`src/rtl/decode_stage.sv`:
```
// decode_stage: handshaked decode / operand-fetch stage. A per-register scoreboard
// stalls RAW/WAW hazards; writeback data can be bypassed straight into operands.
module decode_stage #(
    parameter int XLEN         = 32,
    parameter int NUM_REGS     = 32,
    parameter int FORWARDING   = 1,
    parameter int ERROR_INJECT = 0,
    localparam int RW          = $clog2(NUM_REGS)
) (
    input  logic                     clk,
    input  logic                     rst,
    input  logic                     in_valid,
    output logic                     in_ready,
    input  logic [31:0]              instr,
    input  logic [NUM_REGS*XLEN-1:0] register_bank,
    input  logic                     wb_valid,
    input  logic [RW-1:0]            wb_rd,
    input  logic [XLEN-1:0]          wb_data,
    input  logic                     flush,
    output logic                     out_valid,
    input  logic                     out_ready,
    output logic [XLEN-1:0]          op1,
    output logic [XLEN-1:0]          op2,
    output logic [XLEN-1:0]          op3,
    output logic [RW-1:0]            rd,
    output logic [31:0]              out_instr,
    output logic                     illegal
);

    localparam logic [6:0]  OPC_LOAD    = 7'h03;
    localparam logic [6:0]  OPC_OP_IMM  = 7'h13;
    localparam logic [6:0]  OPC_AUIPC   = 7'h17;
    localparam logic [6:0]  OPC_STORE   = 7'h23;
    localparam logic [6:0]  OPC_OP      = 7'h33;
    localparam logic [6:0]  OPC_LUI     = 7'h37;
    localparam logic [6:0]  OPC_BRANCH  = 7'h63;
    localparam logic [6:0]  OPC_JALR    = 7'h67;
    localparam logic [6:0]  OPC_JAL     = 7'h6F;
    localparam logic [31:0] EBREAK_WORD = 32'h0010_0073;

    function automatic logic is_r_type(input logic [31:0] i);
        return i[6:0] == OPC_OP;
    endfunction

    // Shift-immediates are OP-IMM with funct3 001/101; imm is the zero-extended shamt.
    function automatic logic is_si_type(input logic [31:0] i);
        return (i[6:0] == OPC_OP_IMM) && (i[13:12] == 2'b01);
    endfunction

    function automatic logic is_i_type(input logic [31:0] i);
        return (i[6:0] == OPC_LOAD) || (i[6:0] == OPC_JALR) ||
               ((i[6:0] == OPC_OP_IMM) && !is_si_type(i));
    endfunction

    function automatic logic is_s_type(input logic [31:0] i);
        return i[6:0] == OPC_STORE;
    endfunction

    function automatic logic is_b_type(input logic [31:0] i);
        return i[6:0] == OPC_BRANCH;
    endfunction

    function automatic logic is_u_type(input logic [31:0] i);
        return (i[6:0] == OPC_LUI) || (i[6:0] == OPC_AUIPC);
    endfunction

    function automatic logic is_j_type(input logic [31:0] i);
        return i[6:0] == OPC_JAL;
    endfunction

    function automatic logic is_ebreak(input logic [31:0] i);
        return i == EBREAK_WORD;
    endfunction

    function automatic logic [RW-1:0] get_rs1(input logic [31:0] i);
        return i[15 +: RW];
    endfunction

    function automatic logic [RW-1:0] get_rs2(input logic [31:0] i);
        return i[20 +: RW];
    endfunction

    function automatic logic [RW-1:0] get_rd(input logic [31:0] i);
        return i[7 +: RW];
    endfunction

    function automatic logic [XLEN-1:0] get_imm(input logic [31:0] i);
        logic [31:0] imm;
        if (is_i_type(i)) begin
            imm = {{20{i[31]}}, i[31:20]};
        end else if (is_si_type(i)) begin
            imm = {27'd0, i[24:20]};
        end else if (is_s_type(i)) begin
            imm = {{20{i[31]}}, i[31:25], i[11:7]};
        end else if (is_b_type(i)) begin
            imm = {{19{i[31]}}, i[31], i[7], i[30:25], i[11:8], 1'b0};
        end else if (is_u_type(i)) begin
            imm = {i[31:12], 12'd0};
        end else if (is_j_type(i)) begin
            imm = {{11{i[31]}}, i[31], i[19:12], i[20], i[30:21], 1'b0};
        end else begin
            imm = 32'd0;
        end
        return XLEN'($signed(imm));
    endfunction

    logic                r_s, i_s, si_s, s_s, b_s, u_s, j_s, ebreak_s, illegal_s;
    logic                uses_rs1_s, uses_rs2_s, writes_rd_s;
    logic [RW-1:0]       rs1_s, rs2_s, rd_s;
    logic [XLEN-1:0]     imm_s, rs1_val_s, rs2_val_s;
    logic                fwd1_s, fwd2_s, hazard_s, in_ready_s, accept_s;
    logic [XLEN-1:0]     op1_cap_s, op2_cap_s, op3_cap_s;
    logic [RW-1:0]       rd_cap_s;
    logic [22:0]         inj_roll_s;

    logic                out_valid_d, out_valid_q;
    logic [XLEN-1:0]     op1_d, op1_q, op2_d, op2_q, op3_d, op3_q;
    logic [RW-1:0]       rd_d, rd_q;
    logic [31:0]         out_instr_d, out_instr_q;
    logic                illegal_d, illegal_q;
    logic [NUM_REGS-1:0] sb_d, sb_q;

`ifndef SYNTHESIS
    generate
        if (ERROR_INJECT != 0) begin : g_inject
            logic [22:0] roll_q;
            // Fresh random roll each cycle, consumed by the capture path below.
            always_ff @(posedge clk) begin
                roll_q <= 23'($urandom);
            end
            assign inj_roll_s = roll_q;
        end else begin : g_no_inject
            assign inj_roll_s = 23'd0;
        end
    endgenerate
`else
    assign inj_roll_s = 23'd0;
`endif

    // Decode the offered instruction, detect hazards and resolve forwarding.
    always_comb begin
        r_s         = is_r_type(instr);
        i_s         = is_i_type(instr);
        si_s        = is_si_type(instr);
        s_s         = is_s_type(instr);
        b_s         = is_b_type(instr);
        u_s         = is_u_type(instr);
        j_s         = is_j_type(instr);
        ebreak_s    = is_ebreak(instr);
        illegal_s   = !(r_s | i_s | si_s | s_s | b_s | u_s | j_s | ebreak_s);
        rs1_s       = get_rs1(instr);
        rs2_s       = get_rs2(instr);
        rd_s        = get_rd(instr);
        imm_s       = get_imm(instr);
        uses_rs1_s  = r_s | i_s | si_s | s_s | b_s;
        uses_rs2_s  = r_s | s_s | b_s;
        writes_rd_s = (r_s | i_s | si_s | u_s | j_s) & (rd_s != {RW{1'b0}});
        fwd1_s      = (FORWARDING != 0) & wb_valid & (wb_rd == rs1_s) & (rs1_s != {RW{1'b0}});
        fwd2_s      = (FORWARDING != 0) & wb_valid & (wb_rd == rs2_s) & (rs2_s != {RW{1'b0}});
        rs1_val_s   = fwd1_s ? wb_data : register_bank[int'(rs1_s) * XLEN +: XLEN];
        rs2_val_s   = fwd2_s ? wb_data : register_bank[int'(rs2_s) * XLEN +: XLEN];
        hazard_s    = (uses_rs1_s & sb_q[rs1_s] & !fwd1_s) |
                      (uses_rs2_s & sb_q[rs2_s] & !fwd2_s) |
                      (writes_rd_s & sb_q[rd_s]);
        in_ready_s  = !rst & !flush & (!out_valid_q | out_ready) & !(in_valid & hazard_s);
        accept_s    = in_valid & in_ready_s;
    end

    // Map register values and immediates onto the operand slots for each format.
    always_comb begin
        op1_cap_s = {XLEN{1'b0}};
        op2_cap_s = {XLEN{1'b0}};
        op3_cap_s = {XLEN{1'b0}};
        rd_cap_s  = writes_rd_s ? rd_s : {RW{1'b0}};
        if (r_s) begin
            op1_cap_s = rs1_val_s;
            op2_cap_s = rs2_val_s;
        end else if (i_s | si_s) begin
            op1_cap_s = rs1_val_s;
            op2_cap_s = imm_s;
        end else if (s_s | b_s) begin
            op1_cap_s = rs1_val_s;
            op2_cap_s = rs2_val_s;
            op3_cap_s = imm_s;
        end else if (u_s | j_s) begin
            op1_cap_s = imm_s;
        end else begin
            op1_cap_s = {XLEN{1'b0}};
        end
        // Roughly one capture in ten gets a single bit flipped when injection is on.
        if ((ERROR_INJECT != 0) && (inj_roll_s[22:7] < 16'd6554)) begin
            case (inj_roll_s[6:5])
                2'd0:    op1_cap_s = op1_cap_s ^ (XLEN'(1'b1) << inj_roll_s[4:0]);
                2'd1:    op2_cap_s = op2_cap_s ^ (XLEN'(1'b1) << inj_roll_s[4:0]);
                2'd2:    op3_cap_s = op3_cap_s ^ (XLEN'(1'b1) << inj_roll_s[4:0]);
                default: rd_cap_s  = rd_cap_s ^ (RW'(1'b1) << inj_roll_s[4:0]);
            endcase
        end else begin
            rd_cap_s = rd_cap_s;
        end
    end

    // Output bundle and scoreboard next-state.
    always_comb begin
        out_valid_d = out_valid_q;
        op1_d       = op1_q;
        op2_d       = op2_q;
        op3_d       = op3_q;
        rd_d        = rd_q;
        out_instr_d = out_instr_q;
        illegal_d   = illegal_q;
        sb_d        = sb_q;
        if (flush) begin
            out_valid_d = 1'b0;
        end else if (accept_s) begin
            out_valid_d = 1'b1;
            op1_d       = op1_cap_s;
            op2_d       = op2_cap_s;
            op3_d       = op3_cap_s;
            rd_d        = rd_cap_s;
            out_instr_d = instr;
            illegal_d   = illegal_s;
        end else if (out_ready) begin
            out_valid_d = 1'b0;
        end else begin
            out_valid_d = out_valid_q;
        end
        if (wb_valid) begin
            sb_d[wb_rd] = 1'b0;
        end else begin
            sb_d = sb_d;
        end
        // A flushed bundle will never write back, so release its destination.
        if (flush && out_valid_q && (rd_q != {RW{1'b0}})) begin
            sb_d[rd_q] = 1'b0;
        end else begin
            sb_d = sb_d;
        end
        if (accept_s && writes_rd_s) begin
            sb_d[rd_s] = 1'b1;
        end else begin
            sb_d = sb_d;
        end
        sb_d[0] = 1'b0;
    end

    // State registers with synchronous reset.
    always_ff @(posedge clk) begin
        if (rst) begin
            out_valid_q <= 1'b0;
            op1_q       <= {XLEN{1'b0}};
            op2_q       <= {XLEN{1'b0}};
            op3_q       <= {XLEN{1'b0}};
            rd_q        <= {RW{1'b0}};
            out_instr_q <= 32'd0;
            illegal_q   <= 1'b0;
            sb_q        <= {NUM_REGS{1'b0}};
        end else begin
            out_valid_q <= out_valid_d;
            op1_q       <= op1_d;
            op2_q       <= op2_d;
            op3_q       <= op3_d;
            rd_q        <= rd_d;
            out_instr_q <= out_instr_d;
            illegal_q   <= illegal_d;
            sb_q        <= sb_d;
        end
    end

    assign in_ready  = in_ready_s;
    assign out_valid = out_valid_q;
    assign op1       = op1_q;
    assign op2       = op2_q;
    assign op3       = op3_q;
    assign rd        = rd_q;
    assign out_instr = out_instr_q;
    assign illegal   = illegal_q;

endmodule

```
`config.mk`:
```
export PLATFORM = ihp-sg13g2
export DESIGN_NAME = decode_stage
export DESIGN_NICKNAME = d
export VERILOG_FILES = /design/src/rtl/decode_stage.sv
export SDC_FILE = /design/constraint.sdc
export NUM_CORES = 1
export LEC_CHECK = 0
export CORE_MARGIN = 25
export CORE_UTILIZATION = 27
export CTS_CLUSTER_DIAMETER = 80
export CTS_CLUSTER_SIZE = 4
export DETAILED_ROUTE_END_ITERATION = 8
export DONT_BUFFER_PORTS = 1
export PLACE_DENSITY = 0.42
export REMOVE_ABC_BUFFERS = 1
export SYNTH_ARGS = -nofsm -noshare
export SYNTH_HDL_FRONTEND = slang
export SYNTH_SLANG_ARGS = --single-unit
```
`constraint.sdc`:
```
create_clock -name clk -period 1.73 [get_ports clk]
set_input_delay 0.346 -clock clk [delete_from_list [all_inputs] [get_ports clk]]
set_output_delay 0.346 -clock clk [all_outputs]
set_load 0.02 [all_outputs]
```
# Yosys cells after proc, flatten, opt, wreduce, memory -nomap -nowiden
# Cells that the tools add are included.
[totals]
input_bits = 1099
register_bits = 167
word_cells = 132
ramBits = 0
romBits = 0
latch_bits = 0
memories = 0
[classes]
n_bitwise = 38
mul = 0
n_reduce_logical = 26
muxes = 36
shift = 2
addsub = 0
eq_ne = 13
order_cmp = 8
n_div = 0
[ops]
columns = ["op", "count"]
rows = [
  ["$shiftx A1024 B11 Y32", 2],
  ["$mux W32", 21],
  ["$and A32 B32 Y32", 2],
  ["$not A32 Y32", 2],
  ["$eq A32 B21 Y1 const B", 1],
  ["$or A32 B32 Y32", 1],
  ["$lt A5 B6 Y1 const B", 5],
  ["$eq A7 B6 Y1 const B", 3],
  ["$eq A7 B7 Y1 const B", 3],
  ["$reduce_bool A5 Y1", 4],
  ["$or A1 B1 Y1", 17],
  ["$and A1 B1 Y1", 15],
  ["$bmux W1 S5", 3],
  ["$demux W1 S5", 3],
  ["$ge A5 B1 Y1 const B", 3],
  ["$eq A7 B5 Y1 const B", 2],
  ["$eq A5 B5 Y1", 2],
  ["$logic_and A1 B1 Y1", 8],
  ["$logic_not A1 Y1", 8],
  ["$mux W1", 8],
  ["$eq A7 B2 Y1 const B", 1],
  ["$mux W5", 1],
  ["$logic_or A1 B1 Y1", 3],
  ["$eq A2 B1 Y1 const B", 1],
  ["4 further kinds", 4],
]

# Logic depth before layout (Yosys ltp)
# Gate-level depths: netlist (run 1).
[logic_depth]
ltp_word = 19
ltp_mapped = 13
mapped_depth_nobuf = 7

# Worst setup path after synthesis (run 1)
# No wires, ideal clock.
[synth_path]
kind = "in2reg"
startpoint = "in instr[17]"
endpoint = "reg op1_q[11], in the netlist op1[11]"
required_ns = 1.608
setup_slack_ns = -0.080
cell_stages = 11
arrival_ns = 1.688
path_buffers = 5
cell_sequence = "buf_2 -> buf_4 -> buf_4 -> buf_4 -> buf_4 -> mux4_1 -> a221oi_1 -> o21ai_1 -> o21ai_1 -> a21oi_1 -> mux2_1"
[synth_via]
elab_chain_len = 12
elab_cells_between_ends = 21
cone_classes = "eq/ne (1); shift (1); mux (6); bitwise (9); reduce/logical (4)"
[synth_lines]
columns = ["item", "line_no", "source"]
rows = [
  ["from (decl)", "14", "input logic [31:0] instr,"],
  ["parallel branches: the longest is 12 deep, another holds $shiftx A1024 B11 Y32", "-", ""],
  ["to (signal assigned)", "251", "op1_q <= {XLEN{1'b0}};"],
  ["to (signal assigned)", "260", "op1_q <= op1_d;"],
  ["to (decl)", "117", "logic [XLEN-1:0] op1_d, op1_q, op2_d, op2_q, op3_d, op3_q;"],
]
# Several ways; the timed one is not identified. The select of a mux whose other input is x is not followed.
# A chain may end at the register's enable or synchronous reset.

# Worst setup path after layout (run 1)
[layout_path]
startpoint = "in instr[21]"
endpoint = "reg op2_q[4], in the netlist op2[4]"
[layout_via]
elab_chain_len = 12
elab_cells_between_ends = 21
cone_classes = "eq/ne (1); shift (1); mux (6); bitwise (9); reduce/logical (4)"
[layout_lines]
columns = ["item", "line_no", "source"]
rows = [
  ["parallel branches: the longest is 12 deep, another holds $shiftx A1024 B11 Y32", "-", ""],
  ["to (signal assigned)", "252", "op2_q <= {XLEN{1'b0}};"],
  ["to (signal assigned)", "261", "op2_q <= op2_d;"],
  ["to (decl)", "117", ""],
]
# Several ways; the timed one is not identified. The select of a mux whose other input is x is not followed.

==> results of run 1 <==
report_power, final:
part / total [W] / internal (W) / switching [W]
sequential: 0.00473 / 0.00467 / 0.0000624
clock: 0.00588 / 0.00413 / 0.00175
combinational: 0.00374 / 0.00208 / 0.00167
total: 0.0144 / 0.0109 / 0.00348
layout by cell type (no fill, tap or decap), types with 27 or more instances in the layout:
cell type	instances
nand3_1	457
nor2b_1	141
buf_1	219
nor2_1	69
o21ai_1	86
a22oi_1	176
buf_8	99
a21oi_1	127
tiehi	147
buf_2	85
nand2b_1	217
buf_16	79
a221oi_1	47
or2_1	31
mux2_1	387
dfrbpq_1	147
nand4_1	101
nor3_1	53
nand3b_1	42
inv_1	39
and4_1	40
nand2_1	244
antennanp	27
buf_4	71
mux4_1	304
cell families (layout without fill, tap and decap cells):
family | after synthesis | after routing | synth area share
and+or+nand+nor | 1453 | 1453 | 0.2742
muxes | 691 | 691 | 0.3839
AOI/OAI and AO/OA | 448 | 448 | 0.09650
buffers and inverters | 459 | 593 | 0.09424
xor gates and xnor gates | 8 | 8 | 0.002396
other | 1 | 174 | 0.0001498
DFF | 147 | 147 | 0.1486
through the flow:
stage	power, W	setup TNS, ns	setup slack (ns)	utilization	cells
after floorplan	0.007016	-924.13	-6.320	-	2921
after detailed placement	0.008438	-141.04	-1.542	0.2889	3361
final	0.01436	-23.95	-0.4790	0.3080	3514
after CTS	0.01431	-80.93	-0.8474	0.3037	3430
after global routing	0.01494	-117.10	-1.047	0.3079	3511
after global placement	0.008417	-137.37	-1.212	0.2887	3359
routing by layer:
layer,up-vias,track usage,share of wire
Metal2,15110,0.3324,0.47
Metal5,-,0.003051,0.0065
Metal1,13030,-,-
Metal3,1388,0.2561,0.48
Metal4,65,0.007433,0.048
worst register-to-register path, stage delays in order (launching register included):
cell and delay (ns):
dfrbpq_1 0.24, mux4_1 0.22, or2_1 0.11, o21ai_1 0.05, nor4_1 0.17, a22oi_1 0.12
buf_1 0.09, nand4_1 0.05, buf_4 0.12, buf_4 0.11, buf_2 0.10, buf_8 0.09
mux2_1 0.15
flip-flops by register name, indices dropped and copies added, names as in the netlist:
| signal | flops |
|---|---|
| illegal | 1 |
| op3 | 13 |
| sb_q | 31 |
| rd | 5 |
| op2 | 32 |
| op1 | 32 |
| out_instr | 32 |
| out_valid | 1 |
worst max path at each step:
stage / start / end / cells past startpoint
5_1_grt: instr[15] / in_ready / 9
3_5_place_dp: instr[21] / op2[2]$_SDFFE_PP0P_ / 7
4_1_cts: instr[16] / in_ready / 9
3_3_place_gp: instr[21] / op2[2]$_SDFFE_PP0P_ / 6
6_report: instr[21] / op2[4]$_SDFFE_PP0P_ / 11
2_1_floorplan: instr[24] / sb_q[10]$_SDFF_PP0_ / 7
what timing repair did:
action / CTS / global route
setup buffers: 5 / 1
setup endpoints to repair: 148 / 148
pin swaps: 11 / 4
gates resized for setup: 25 / 14
cloned: 2 / 3
area by class of cell:
cell class,instances,area [um2],area share
multi-input cells,2600,36700,0.6716
flip-flops and latches,147,7201,0.1318
clock inverters,13,70.76,0.001295
inverters,27,148.8,0.002723
tie cells,147,1067,0.01953
repair buffers,504,7087,0.1297
clock buffers,49,2223,0.04068
diodes,27,147.0,0.002690
==> metrics.md, run 1 <==
| Metric | Value |
|---|---|
| Tap Cells | `0` |
| Slowest stage delay, CP | `0.32 ns` |
| Critical R2R Capture | `op1[30]$_SDFFE_PP0P_` |
| Worst R2R Setup Slack | `-0.03 ns` |
| Synth top area share | `0.2390` |
| Port bufs | `0` |
| Area of the core | `0.1774 mm2` |
| Final setup fails | `148` |
| Number of buffers created by CTS | `49` |
| Crit path launch type | `input pin` |
| Min Hold Slack | `0.1516 ns` |
| Final WS setup | `-0.4790 ns` |
| Fmax | `452.7 MHz` |
| PwrDens | `262.8 mW/mm2` |
| Fillers | `12,010` |
| Max cap viols | `0` |
| First-pass GRT wire length | `338.6 mm` |
| Area of the mapped netlist | `0.04847 mm2` |
| Die height | `473.7 um` |
| Hold EP | `out_instr[11]$_SDFFE_PP0P_` |
| Post-DP HPWL | `217.2 mm` |
| I/O pin count | `1,235` |
| Launching point of the worst reg2reg path | `sb_q[29]$_SDFF_PP0_` |
| Top cells by count, synth | `457 x nand3_1, 387 x mux2_1, 304 x mux4_1` |
| Worst EP required | `1.91 ns` |
| Initial antenna violation count | `12` |
| Clk sinks | `147` |
| Clk Tree Root Cell | `buf_16` |
| Unrepaired setup endpoints after global routing | `true` |
| Max-fanout violation count | `6` |
| Antenna Nets Post-Route | `0` |
| TritonCTS clock tree | `done` |
| Placement-stage cell area | `0.05126 mm2` |
| Post-route cell area | `0.05464 mm2` |
| Initial DRT Pass Iterations | `5` |
| Final WL | `274.0 mm` |
| Worst skew pair latency | `0.32 ns` |
| Final Critical Period | `2.209 ns` |
| Tcrit/Tclk final | `1.277` |
| Worst clock skew | `0.02688 ns` |
| # DRC | `0` |
| Total GRT Usage | `0.1481` |
| Number of global-route vias before repair | `28,590` |
| Maximum root-to-sink buffer count | `3` |
| Post-Synthesis Cells | `3,207` |
| Final #Nets | `4,575` |
| Metal3 Routed Length | `131.5 mm` |
| CP max-delay cell | `buf_1` |
| WL/cell | `77.98 um` |
| Vias per Instance | `8.424` |
| Beginning of the worst hold path | `instr[11]` |
| Synth unique cells | `38` |
| Setup crit end kind | `flop` |
| Synth Area per Inst | `15.11 um2` |
| Worst Hold Depth | `1` |
| Reg2reg path depth | `12` |
| Yosys top cell by area | `mux4_1` |
| H-tree Lvls | `5` |
| WL Metal2 | `127.5 mm` |
| Clock slew at reported path FFs | `0.02 ns` |
| 1st-iter DRT viols | `2,698` |
| Critical-path cell list | `buf_16, buf_1, buf_1, buf_1, buf_2, mux4_1, a22oi_1, nand3_1, nand3_1, a21oi_1, mux2_1` |
| Prevailing post-synth register cell | `dfrbpq_1` |
| CP most frequent cell | `buf_1` |
| # hold bufs at CTS | `0` |
| Slew Limit Fails | `0` |
| Area contributors post-synth | `mux4_1 24%, dfrbpq_1 15%, mux2_1 14%` |
| Vias | `29,600` |
| Hold Violations, Final | `0` |
| Area grow syn2layout | `12.74%` |
| Share of the yosys chip area belonging to registers | `0.1486` |
| Count leader, synth | `nand3_1` |
| Share of cells above drive strength 1 | `0.09865` |
| Crit Path Max Fanout | `165` |
| Rows | `111` |
| Worst-Margin Slew | `0.7031 ns` |
| CP delay by family, top | `buffers and inverters` |
| Status | `finished, violations left` |
| RePlAce Congestion | `0.7044` |
| Synthesis warning total | `1` |
| DIE WIDTH | `473.7 um` |
| Largest net degree at the start of global routing | `303` |
| Violated checks | `fanout limit, setup timing` |
| Arrival @ worst endpoint | `2.39 ns` |
| Lkg Pwr | `7960 nW` |
| Gr ovfl total | `0` |
| HP Class | `in2reg` |
| Relative slew slack | `0.7196` |
| Buf/Inv on CP | `5` |
| CP Class | `in2reg` |
| Starting Density | `0.2732` |
| Max IR drop VDD | `13.22 mV` |
| Metal4 routed WL | `13.22 mm` |
| Die area | `0.2244 mm2` |
| Yosys reg bits | `147` |
Note: power is estimated with default switching activity, not from simulation.
==> run 2: changes to the inputs <==
--- a/config.mk
+++ b/config.mk
@@ -13,6 +13,7 @@
 export DONT_BUFFER_PORTS = 1
 export PLACE_DENSITY = 0.42
 export REMOVE_ABC_BUFFERS = 1
+export SETUP_SLACK_MARGIN = 0.3
 export SYNTH_ARGS = -nofsm -noshare
 export SYNTH_HDL_FRONTEND = slang
 export SYNTH_SLANG_ARGS = --single-unit
==> constraint.sdc (replaced) <==
create_clock -name clk -period 1.73 [get_ports clk]
set_input_delay 0.346 -clock clk [delete_from_list [all_inputs] [get_ports clk]]
set_output_delay 0.346 -clock clk [all_outputs]
set_load 0.005 [all_outputs]
==> run 2 against run 1 <==
Sequential share of layout area fell by 0.051 points. Cell area rose by 0.39%. The flow still finishes with violations (fanout limit, setup timing). Largest power group unchanged. First-iteration DRC count rose by 5.0%. Critical path type is now in2out. Setup slack better by 0.26 ns. Hold slack improved by 0.0099 ns. Count of clock-buffer cells in the layout is the same.
==> metrics.md, run 2 (synthesis gave the netlist of run 1 again) <==
| Metric | Value |
|---|---|
| WL/cell | `78.39 um (+0.52%)` |
| Starting Density | `0.2732 (unchanged)` |
| Final WL | `270.0 mm (-1.5%)` |
| Violated checks | `fanout limit, setup timing` |
| Highest-count cells in the layout ignoring fill and taps | `457 x nand3_1, 387 x mux2_1, 304 x mux4_1, 244 x nand2_1, 217 x nand2b_1` |
| Switch share | `0.2334 (-0.008667)` |
| RePlAce Congestion | `0.7021 (-0.33%)` |
| Clk Tree Root Cell | `buf_16` |
| Area grow syn2layout | `13.18%` |
| HP Class | `in2reg` |
| Total GRT Usage | `0.1479 (-0.0001576)` |
| Metal4 routed WL | `13.43 mm (+1.5%)` |
| DIE WIDTH | `473.7 um (unchanged)` |
| Die height | `473.7 um (unchanged)` |
| Max IR drop VDD | `7.503 mV (-43%)` |
| I/O pin count | `1,235 (unchanged)` |
| Antenna Nets Post-Route | `0 (unchanged)` |
| Post-DP HPWL | `216.4 mm (-0.39%)` |
| 1st-iter DRT viols | `2,833 (+5.0%)` |
| Min Hold Slack | `0.1615 ns (+0.009920 ns)` |
| Relative slew slack | `0.7660 (+0.04639)` |
| CP Class | `in2out` |
| Post-route cell area | `0.05485 mm2 (+0.39%)` |
| Lkg Pwr | `7981 nW (+0.27%)` |
| Final Critical Period | `1.951 ns (-0.2577 ns)` |
| Worst R2R Setup Slack | `-0.06 ns (-0.03 ns)` |
| Crit path capture | `in_ready` |
| Flop pwr share | `0.330 (about the same)` |
| Share of cells above drive strength 1 | `0.1003 (+0.001669)` |
| H-tree Lvls | `5 (unchanged)` |
| Tap Cells | `0 (unchanged)` |
| Initial DRT Pass Iterations | `5 (unchanged)` |
| Rows | `111 (unchanged)` |
| Worst-Margin Slew | `0.5868 ns (-0.1163 ns)` |
| Tcrit/Tclk final | `1.128 (-0.1489)` |
| Gr ovfl total | `0 (unchanged)` |
| Initial antenna violation count | `9 (-3)` |
| Clock power frac | `0.413 (+0.003)` |
| Arrival @ worst endpoint | `1.61 ns (-0.78 ns)` |
| Launching point of the worst reg2reg path | `sb_q[20]$_SDFF_PP0_` |
| Crit path launch type | `input pin` |
| Comb power frac | `0.257 (-0.004)` |
| Fmax | `512.5 MHz (+13%)` |
| Worst EP required | `1.38 ns (-0.53 ns)` |
| Hold Violations, Final | `0 (unchanged)` |
| Number of buffers created by CTS | `49 (unchanged)` |
| Vias per Instance | `8.532 (+1.3%)` |
| Utilization after layout | `0.3092 (+0.001206)` |
| Worst clock skew | `0.01432 ns (-0.01256 ns)` |
| Number of global-route vias before repair | `28,690 (+0.36%)` |
| # DRC | `0 (unchanged)` |
| Clock slew at reported path FFs | `0.02 ns (about the same)` |
| WL Metal2 | `125.0 mm (-2.0%)` |
| Vias | `29,390 (-0.70%)` |
| Crit path from | `instr[16]` |
| PwrDens | `260.0 mW/mm2 (-1.1%)` |
| Max-fanout violation count | `6 (unchanged)` |
| Area of the core | `0.1774 mm2 (unchanged)` |
| Largest net degree at the start of global routing | `462 (+52%)` |
| Switching pwr | `0.003328 W (-4.3%)` |
| Unrepaired setup endpoints after global routing | `true` |
| Critical R2R Capture | `out_instr[6]$_SDFFE_PP0P_` |
| Port bufs | `0 (unchanged)` |
| Fillers | `11,880 (-1.1%)` |
| Final #Nets | `4,517 (-1.3%)` |
| Reg2reg path depth | `14 (+2)` |
| Slew Limit Fails | `0 (unchanged)` |
| Max cap viols | `0 (unchanged)` |
| Die area | `0.2244 mm2 (unchanged)` |
| First-pass GRT wire length | `337.7 mm (-0.27%)` |
| Maximum root-to-sink buffer count | `3 (unchanged)` |
| Setup TNS | `-18.53 ns (+5.423 ns)` |
| Status | `finished, violations left` |
| Internal power | `0.01092 W (+0.44%)` |
| Metal3 Routed Length | `129.1 mm (-1.8%)` |
| Setup crit end kind | `output port` |
| Placement-stage cell area | `0.05105 mm2 (-0.41%)` |
| Worst skew pair latency | `0.32 ns (about the same)` |
| Final setup fails | `147 (-0.68%)` |
| Crit Path Max Fanout | `302 (+83%)` |
| Clk sinks | `147 (unchanged)` |
| Commonest non-fill, non-tap cell in the layout | `nand3_1` |
| Final WS setup | `-0.2213 ns (+0.2577 ns)` |
| TritonCTS clock tree | `done` |
| PnR Total Power | `0.01426 W (-0.70%)` |
-- run 2: layout make-up --
type	instances	area (um2)	share of cell area
clock buffer	49	2223	0.04052
timing repair buffer	446	7292	0.1329
sequential	147	7201	0.1313
clock inverter	13	70.76	0.001290
inverter	27	148.8	0.002712
tie	147	1067	0.01945
antenna	16	87.09	0.001588
multi-input combinational	2600	36770	0.6702
-- run 2: what timing repair did --
item                       CTS  global route
setup buffers               12             1
gates cloned                 0             3
setup endpoints to repair  148           148
hold endpoints to repair     0             0
resized for setup           87             8
pin swaps                   41             4
hold buffers                 0             0
-- run 2: metrics by stage --
| stage | std cells | worst slack (ns) |
|---|---|---|
| after floorplan | 2921 | -6.320 |
| after global placement | 3349 | -1.110 |
| after detailed placement | 3349 | -1.272 |
| after CTS | 3423 | -0.9686 |
| after global routing | 3441 | -1.167 |
| final | 3445 | -0.2213 |
-- run 2: power groups by stage --
stage,logic (W),clock network (W),registers (W)
5_1_grt,0.00415,0.00612,0.00471
2_1_floorplan,0.00227,0,0.00472
3_5_place_dp,0.00363,0,0.00474
4_1_cts,0.00376,0.00593,0.00471
3_3_place_gp,0.00365,0,0.00474
6_report,0.00366,0.00589,0.00471
-- run 2: how the worst min path moves through the flow --
| stage | to | depth (start not counted) | from | slack, ns |
|---|---|---|---|---|
| floorplan | sb_q[21]$_SDFF_PP0_ | 2 | sb_q[21]$_SDFF_PP0_ | 0.29 |
| global placement | sb_q[18]$_SDFF_PP0_ | 2 | sb_q[18]$_SDFF_PP0_ | 0.30 |
| detailed placement | sb_q[18]$_SDFF_PP0_ | 2 | sb_q[18]$_SDFF_PP0_ | 0.31 |
| CTS | out_instr[1]$_SDFFE_PP0P_ | 1 | instr[1] | 0.07 |
| global route | out_instr[5]$_SDFFE_PP0P_ | 1 | instr[5] | 0.06 |
| finish | out_instr[10]$_SDFFE_PP0P_ | 1 | instr[10] | 0.16 |
-- run 2: worst max-delay path, cell delays in order --
cell and delay (ns):
mux2_1 0.25, a221oi_1 0.18, o21ai_1 0.11, a21o_1 0.12
a22oi_1 0.10, buf_2 0.11, a21oi_2 0.10, nor2b_2 0.09
-- run 2: per-layer routing --
| layer | share of wire | track usage |
|---|---|---|
| Metal2 | 0.46 | 0.3304 |
| Metal3 | 0.48 | 0.2560 |
| Metal4 | 0.050 | 0.007618 |
| Metal5 | 0.0094 | 0.004033 |
==> run 3: changes to the inputs <==
--- a/config.mk
+++ b/config.mk
@@ -5,13 +5,14 @@
 export SDC_FILE = /design/constraint.sdc
 export NUM_CORES = 1
 export LEC_CHECK = 0
-export CORE_MARGIN = 25
-export CORE_UTILIZATION = 27
+export ABC_AREA = 1
+export CORE_AREA = 25 25 393 396
 export CTS_CLUSTER_DIAMETER = 80
 export CTS_CLUSTER_SIZE = 4
 export DETAILED_ROUTE_END_ITERATION = 8
+export DIE_AREA = 0 0 418 421
 export DONT_BUFFER_PORTS = 1
-export PLACE_DENSITY = 0.42
+export PLACE_DENSITY = 0.54
 export REMOVE_ABC_BUFFERS = 1
 export SETUP_SLACK_MARGIN = 0.3
 export SYNTH_ARGS = -nofsm -noshare
==> run 3 against run 2 <==
Synthesized area increased by 5.1%. Power is 2.0% lower. Sequential cell count stayed put. Global-route usage up 3.4 points. Register-to-register slack got worse by 0.08 ns. Count of clock-buffer cells in the layout unchanged. The flow still finishes with violations (fanout limit, setup timing). Clock skew is 0.013 ns higher.
==> metrics.md, run 3 <==
| Metric | Value |
|---|---|
| Crit Path Max Fanout | `429 (+42%)` |
| Top cells by count, synth | `866 x a21oi_1, 789 x o21ai_1, 600 x nand3_1` |
| Area grow syn2layout | `14.18%` |
| Arrival @ worst endpoint | `2.23 ns (+0.62 ns)` |
| Area of the mapped netlist | `0.05096 mm2 (+5.1%)` |
| CP max-delay cell | `nor3_2` |
| Buf/Inv on CP | `10 (+9)` |
| First-pass GRT wire length | `346.7 mm (+2.7%)` |
| PnR Total Power | `0.01398 W (-2.0%)` |
| # hold bufs at CTS | `0 (unchanged)` |
| Slowest stage delay, CP | `0.15 ns (-0.10 ns)` |
| Reg2reg path depth | `19 (+5)` |
| Final WS setup | `-0.2926 ns (-0.07129 ns)` |
| Worst R2R Setup Slack | `-0.14 ns (-0.08 ns)` |
| Unrepaired setup endpoints after global routing | `true` |
| Antenna Cells | `0 (-16)` |
| Setup TNS | `-26.13 ns (-7.597 ns)` |
| Clk Tree Root Cell | `buf_16` |
| Violated checks | `fanout limit, setup timing` |
| RePlAce Congestion | `0.7070 (+0.70%)` |
| Vias | `41,140 (+40%)` |
| Worst skew pair latency | `0.32 ns (about the same)` |
| Clock slew at reported path FFs | `0.02 ns (about the same)` |
| Dpl ws | `-0.9584 ns (+0.3137 ns)` |
| Gr ovfl total | `0 (unchanged)` |
| TritonCTS clock tree | `done` |
| Max IR drop VDD | `9.872 mV (+32%)` |
| Clk sinks | `147 (unchanged)` |
| Crit path depth | `19 (+11)` |
| Antenna Nets Post-Route | `0 (unchanged)` |
| Synth unique cells | `35 (-7.9%)` |
| Launching point of the worst reg2reg path | `sb_q[21]$_SDFF_PP0_` |
| Tap Cells | `0 (unchanged)` |
| Critical R2R Capture | `op1[21]$_SDFFE_PP0P_` |
| Synthesis warning total | `1 (unchanged)` |
| Vias per Instance | `7.595 (-11%)` |
| Hold EP | `rd[1]$_SDFFE_PP0P_` |
| Area of the core | `0.1346 mm2 (-24%)` |
| Synth Area per Inst | `10.11 um2 (-33%)` |
| Final WL | `260.7 mm (-3.5%)` |
| Port bufs | `0 (unchanged)` |
| CP delay by family, top | `buffers and inverters` |
| Post-Synthesis Cells | `5,039 (+57%)` |
| Lkg Pwr | `5007 nW (-37%)` |
| DIE WIDTH | `418 um (-12%)` |
| Max-fanout violation count | `1 (-5)` |
| Initial DRT Pass Iterations | `5 (unchanged)` |
| Number of buffers created by CTS | `49 (unchanged)` |
| H-tree Lvls | `5 (unchanged)` |
| Min Hold Slack | `0.08988 ns (-0.07162 ns)` |
| Area contributors post-synth | `a21oi_1 15%, dfrbpq_1 14%, o21ai_1 14%` |
| Beginning of the worst hold path | `rst` |
| Total GRT Usage | `0.1821 (+0.03419)` |
| Count leader, synth | `a21oi_1` |
| Slew Limit Fails | `0 (unchanged)` |
| Largest net degree at the start of global routing | `430 (-6.9%)` |
| # DRC | `0 (unchanged)` |
| Worst-Margin Slew | `0.5449 ns (-0.04197 ns)` |
| PwrDens | `240.2 mW/mm2 (-7.6%)` |
| Share of cells above drive strength 1 | `0.09710 (-0.003219)` |
| Critical-path cell list | `inv_16, buf_16, buf_16, o21ai_1, nand3_1, nand3_1, nand2_1, nand3_1, buf_1, nand2_2, buf_1, nor3_2, buf_8, buf_8, buf_8, buf_16, buf_16, nand3_1, nor2b_1` |
| CP Class | `in2reg` |
| Max cap viols | `0 (unchanged)` |
| Die height | `421 um (-11%)` |
| Worst EP required | `1.94 ns (+0.56 ns)` |
| Final setup fails | `147 (unchanged)` |
| Worst clock skew | `0.02767 ns (+0.01335 ns)` |
| Tcrit/Tclk final | `1.169 (+0.04121)` |
| Yosys reg bits | `147 (unchanged)` |
| Rows | `97 (-13%)` |
| Commonest non-fill, non-tap cell in the layout | `a21oi_1` |
| Synth top area share | `0.1542 (-0.08482)` |
| Prevailing post-synth register cell | `dfrbpq_1` |
| WL/cell | `48.12 um (-39%)` |
| Number of global-route vias before repair | `36,700 (+28%)` |
| Worst Hold Depth | `1 (unchanged)` |
| Maximum root-to-sink buffer count | `3 (unchanged)` |
| Highest-count cells in the layout ignoring fill and taps | `828 x a21oi_1, 789 x o21ai_1, 600 x nand3_1, 513 x nand2_1, 464 x inv_1` |
| Hold Violations, Final | `0 (unchanged)` |
| 1st-iter DRT viols | `4,708 (+66%)` |
| Starting Density | `0.3785 (+0.1053)` |
| Post-DP HPWL | `209.3 mm (-3.3%)` |
| Fmax | `494.4 MHz (-3.5%)` |
| I/O pin count | `1,235 (unchanged)` |
| Fillers | `9,016 (-24%)` |
| Share of the yosys chip area belonging to registers | `0.1413 (-0.007257)` |
| Status | `finished, violations left` |
| Setup crit end kind | `flop` |
| Yosys top cell by area | `a21oi_1` |
| Initial antenna violation count | `1 (-8)` |
| Final Critical Period | `2.023 ns (+0.07129 ns)` |
| Crit path launch type | `input pin` |
| Relative slew slack | `0.7827 (+0.01674)` |
| HP Class | `in2reg` |
| Die area | `0.1760 mm2 (-22%)` |
| Final #Nets | `6,505 (+44%)` |
[run 3: through the flow]
step / util / instances / instance area [um2]
floorplan: - / 4642 / 46180
global placement: 0.3890 / 5284 / 52370
detailed placement: 0.3890 / 5284 / 52370
CTS: 0.4154 / 5367 / 55930
global route: 0.4322 / 5417 / 58190
finish: 0.4322 / 5417 / 58190
[run 3: worst max path at each step]
| stage | slack, ns | end | from |
|---|---|---|---|
| 3_3_place_gp | -0.94 | op1[26]$_SDFFE_PP0P_ | instr[16] |
| 3_5_place_dp | -0.96 | op1[26]$_SDFFE_PP0P_ | instr[16] |
| 5_1_grt | -0.95 | in_ready | instr[16] |
| 4_1_cts | -0.51 | in_ready | instr[16] |
| 6_report | -0.29 | op1[21]$_SDFFE_PP0P_ | instr[16] |
| 2_1_floorplan | -8.28 | op2[0]$_SDFFE_PP0P_ | instr[20] |
[run 3: report_power, final]
group / internal, W / total, W / switching [W]
sequential: 0.00473 / 0.00482 / 0.0000907
clock: 0.00412 / 0.00571 / 0.00158
combinational: 0.00145 / 0.00345 / 0.00199
[run 3: per-layer routing]
layer | wire [um] | track usage | up-vias
Metal1 | - | - | 18120
Metal2 | 105000 | 0.3943 | 19330
Metal3 | 122600 | 0.3133 | 3435
Metal4 | 29490 | 0.02444 | 252
Metal5 | 3588 | 0.005100 | -
[run 3: cells by family after synthesis]
| family | after synthesis | share of synthesized area |
|---|---|---|
| compound gates | 2024 | 0.3761 |
| flops | 147 | 0.1413 |
| simple gates | 1830 | 0.3089 |
| other cells | 1 | 0.0001425 |
| buf+inv | 1015 | 0.1660 |
| mux | 18 | 0.006410 |
| xor+xnor | 4 | 0.001140 |
[run 3: final cells by class]
cell class                 count  area (um2)  share of cell area
tie                          147        1067             0.01834
sequential                   147        7201              0.1238
multi-input combinational   3876       35820              0.6156
clock inverter                13       70.76            0.001216
timing repair buffer         713        9146              0.1572
inverter                     472        2660             0.04571
clock buffer                  49        2223             0.03820
[run 3: repair_timing]
item                                    CTS  global route
setup buffers                            21            50
endpoints found under the setup margin  148           148
resized for setup                       157           204
endpoints found under the hold margin     0             0
pin swaps                                21            77
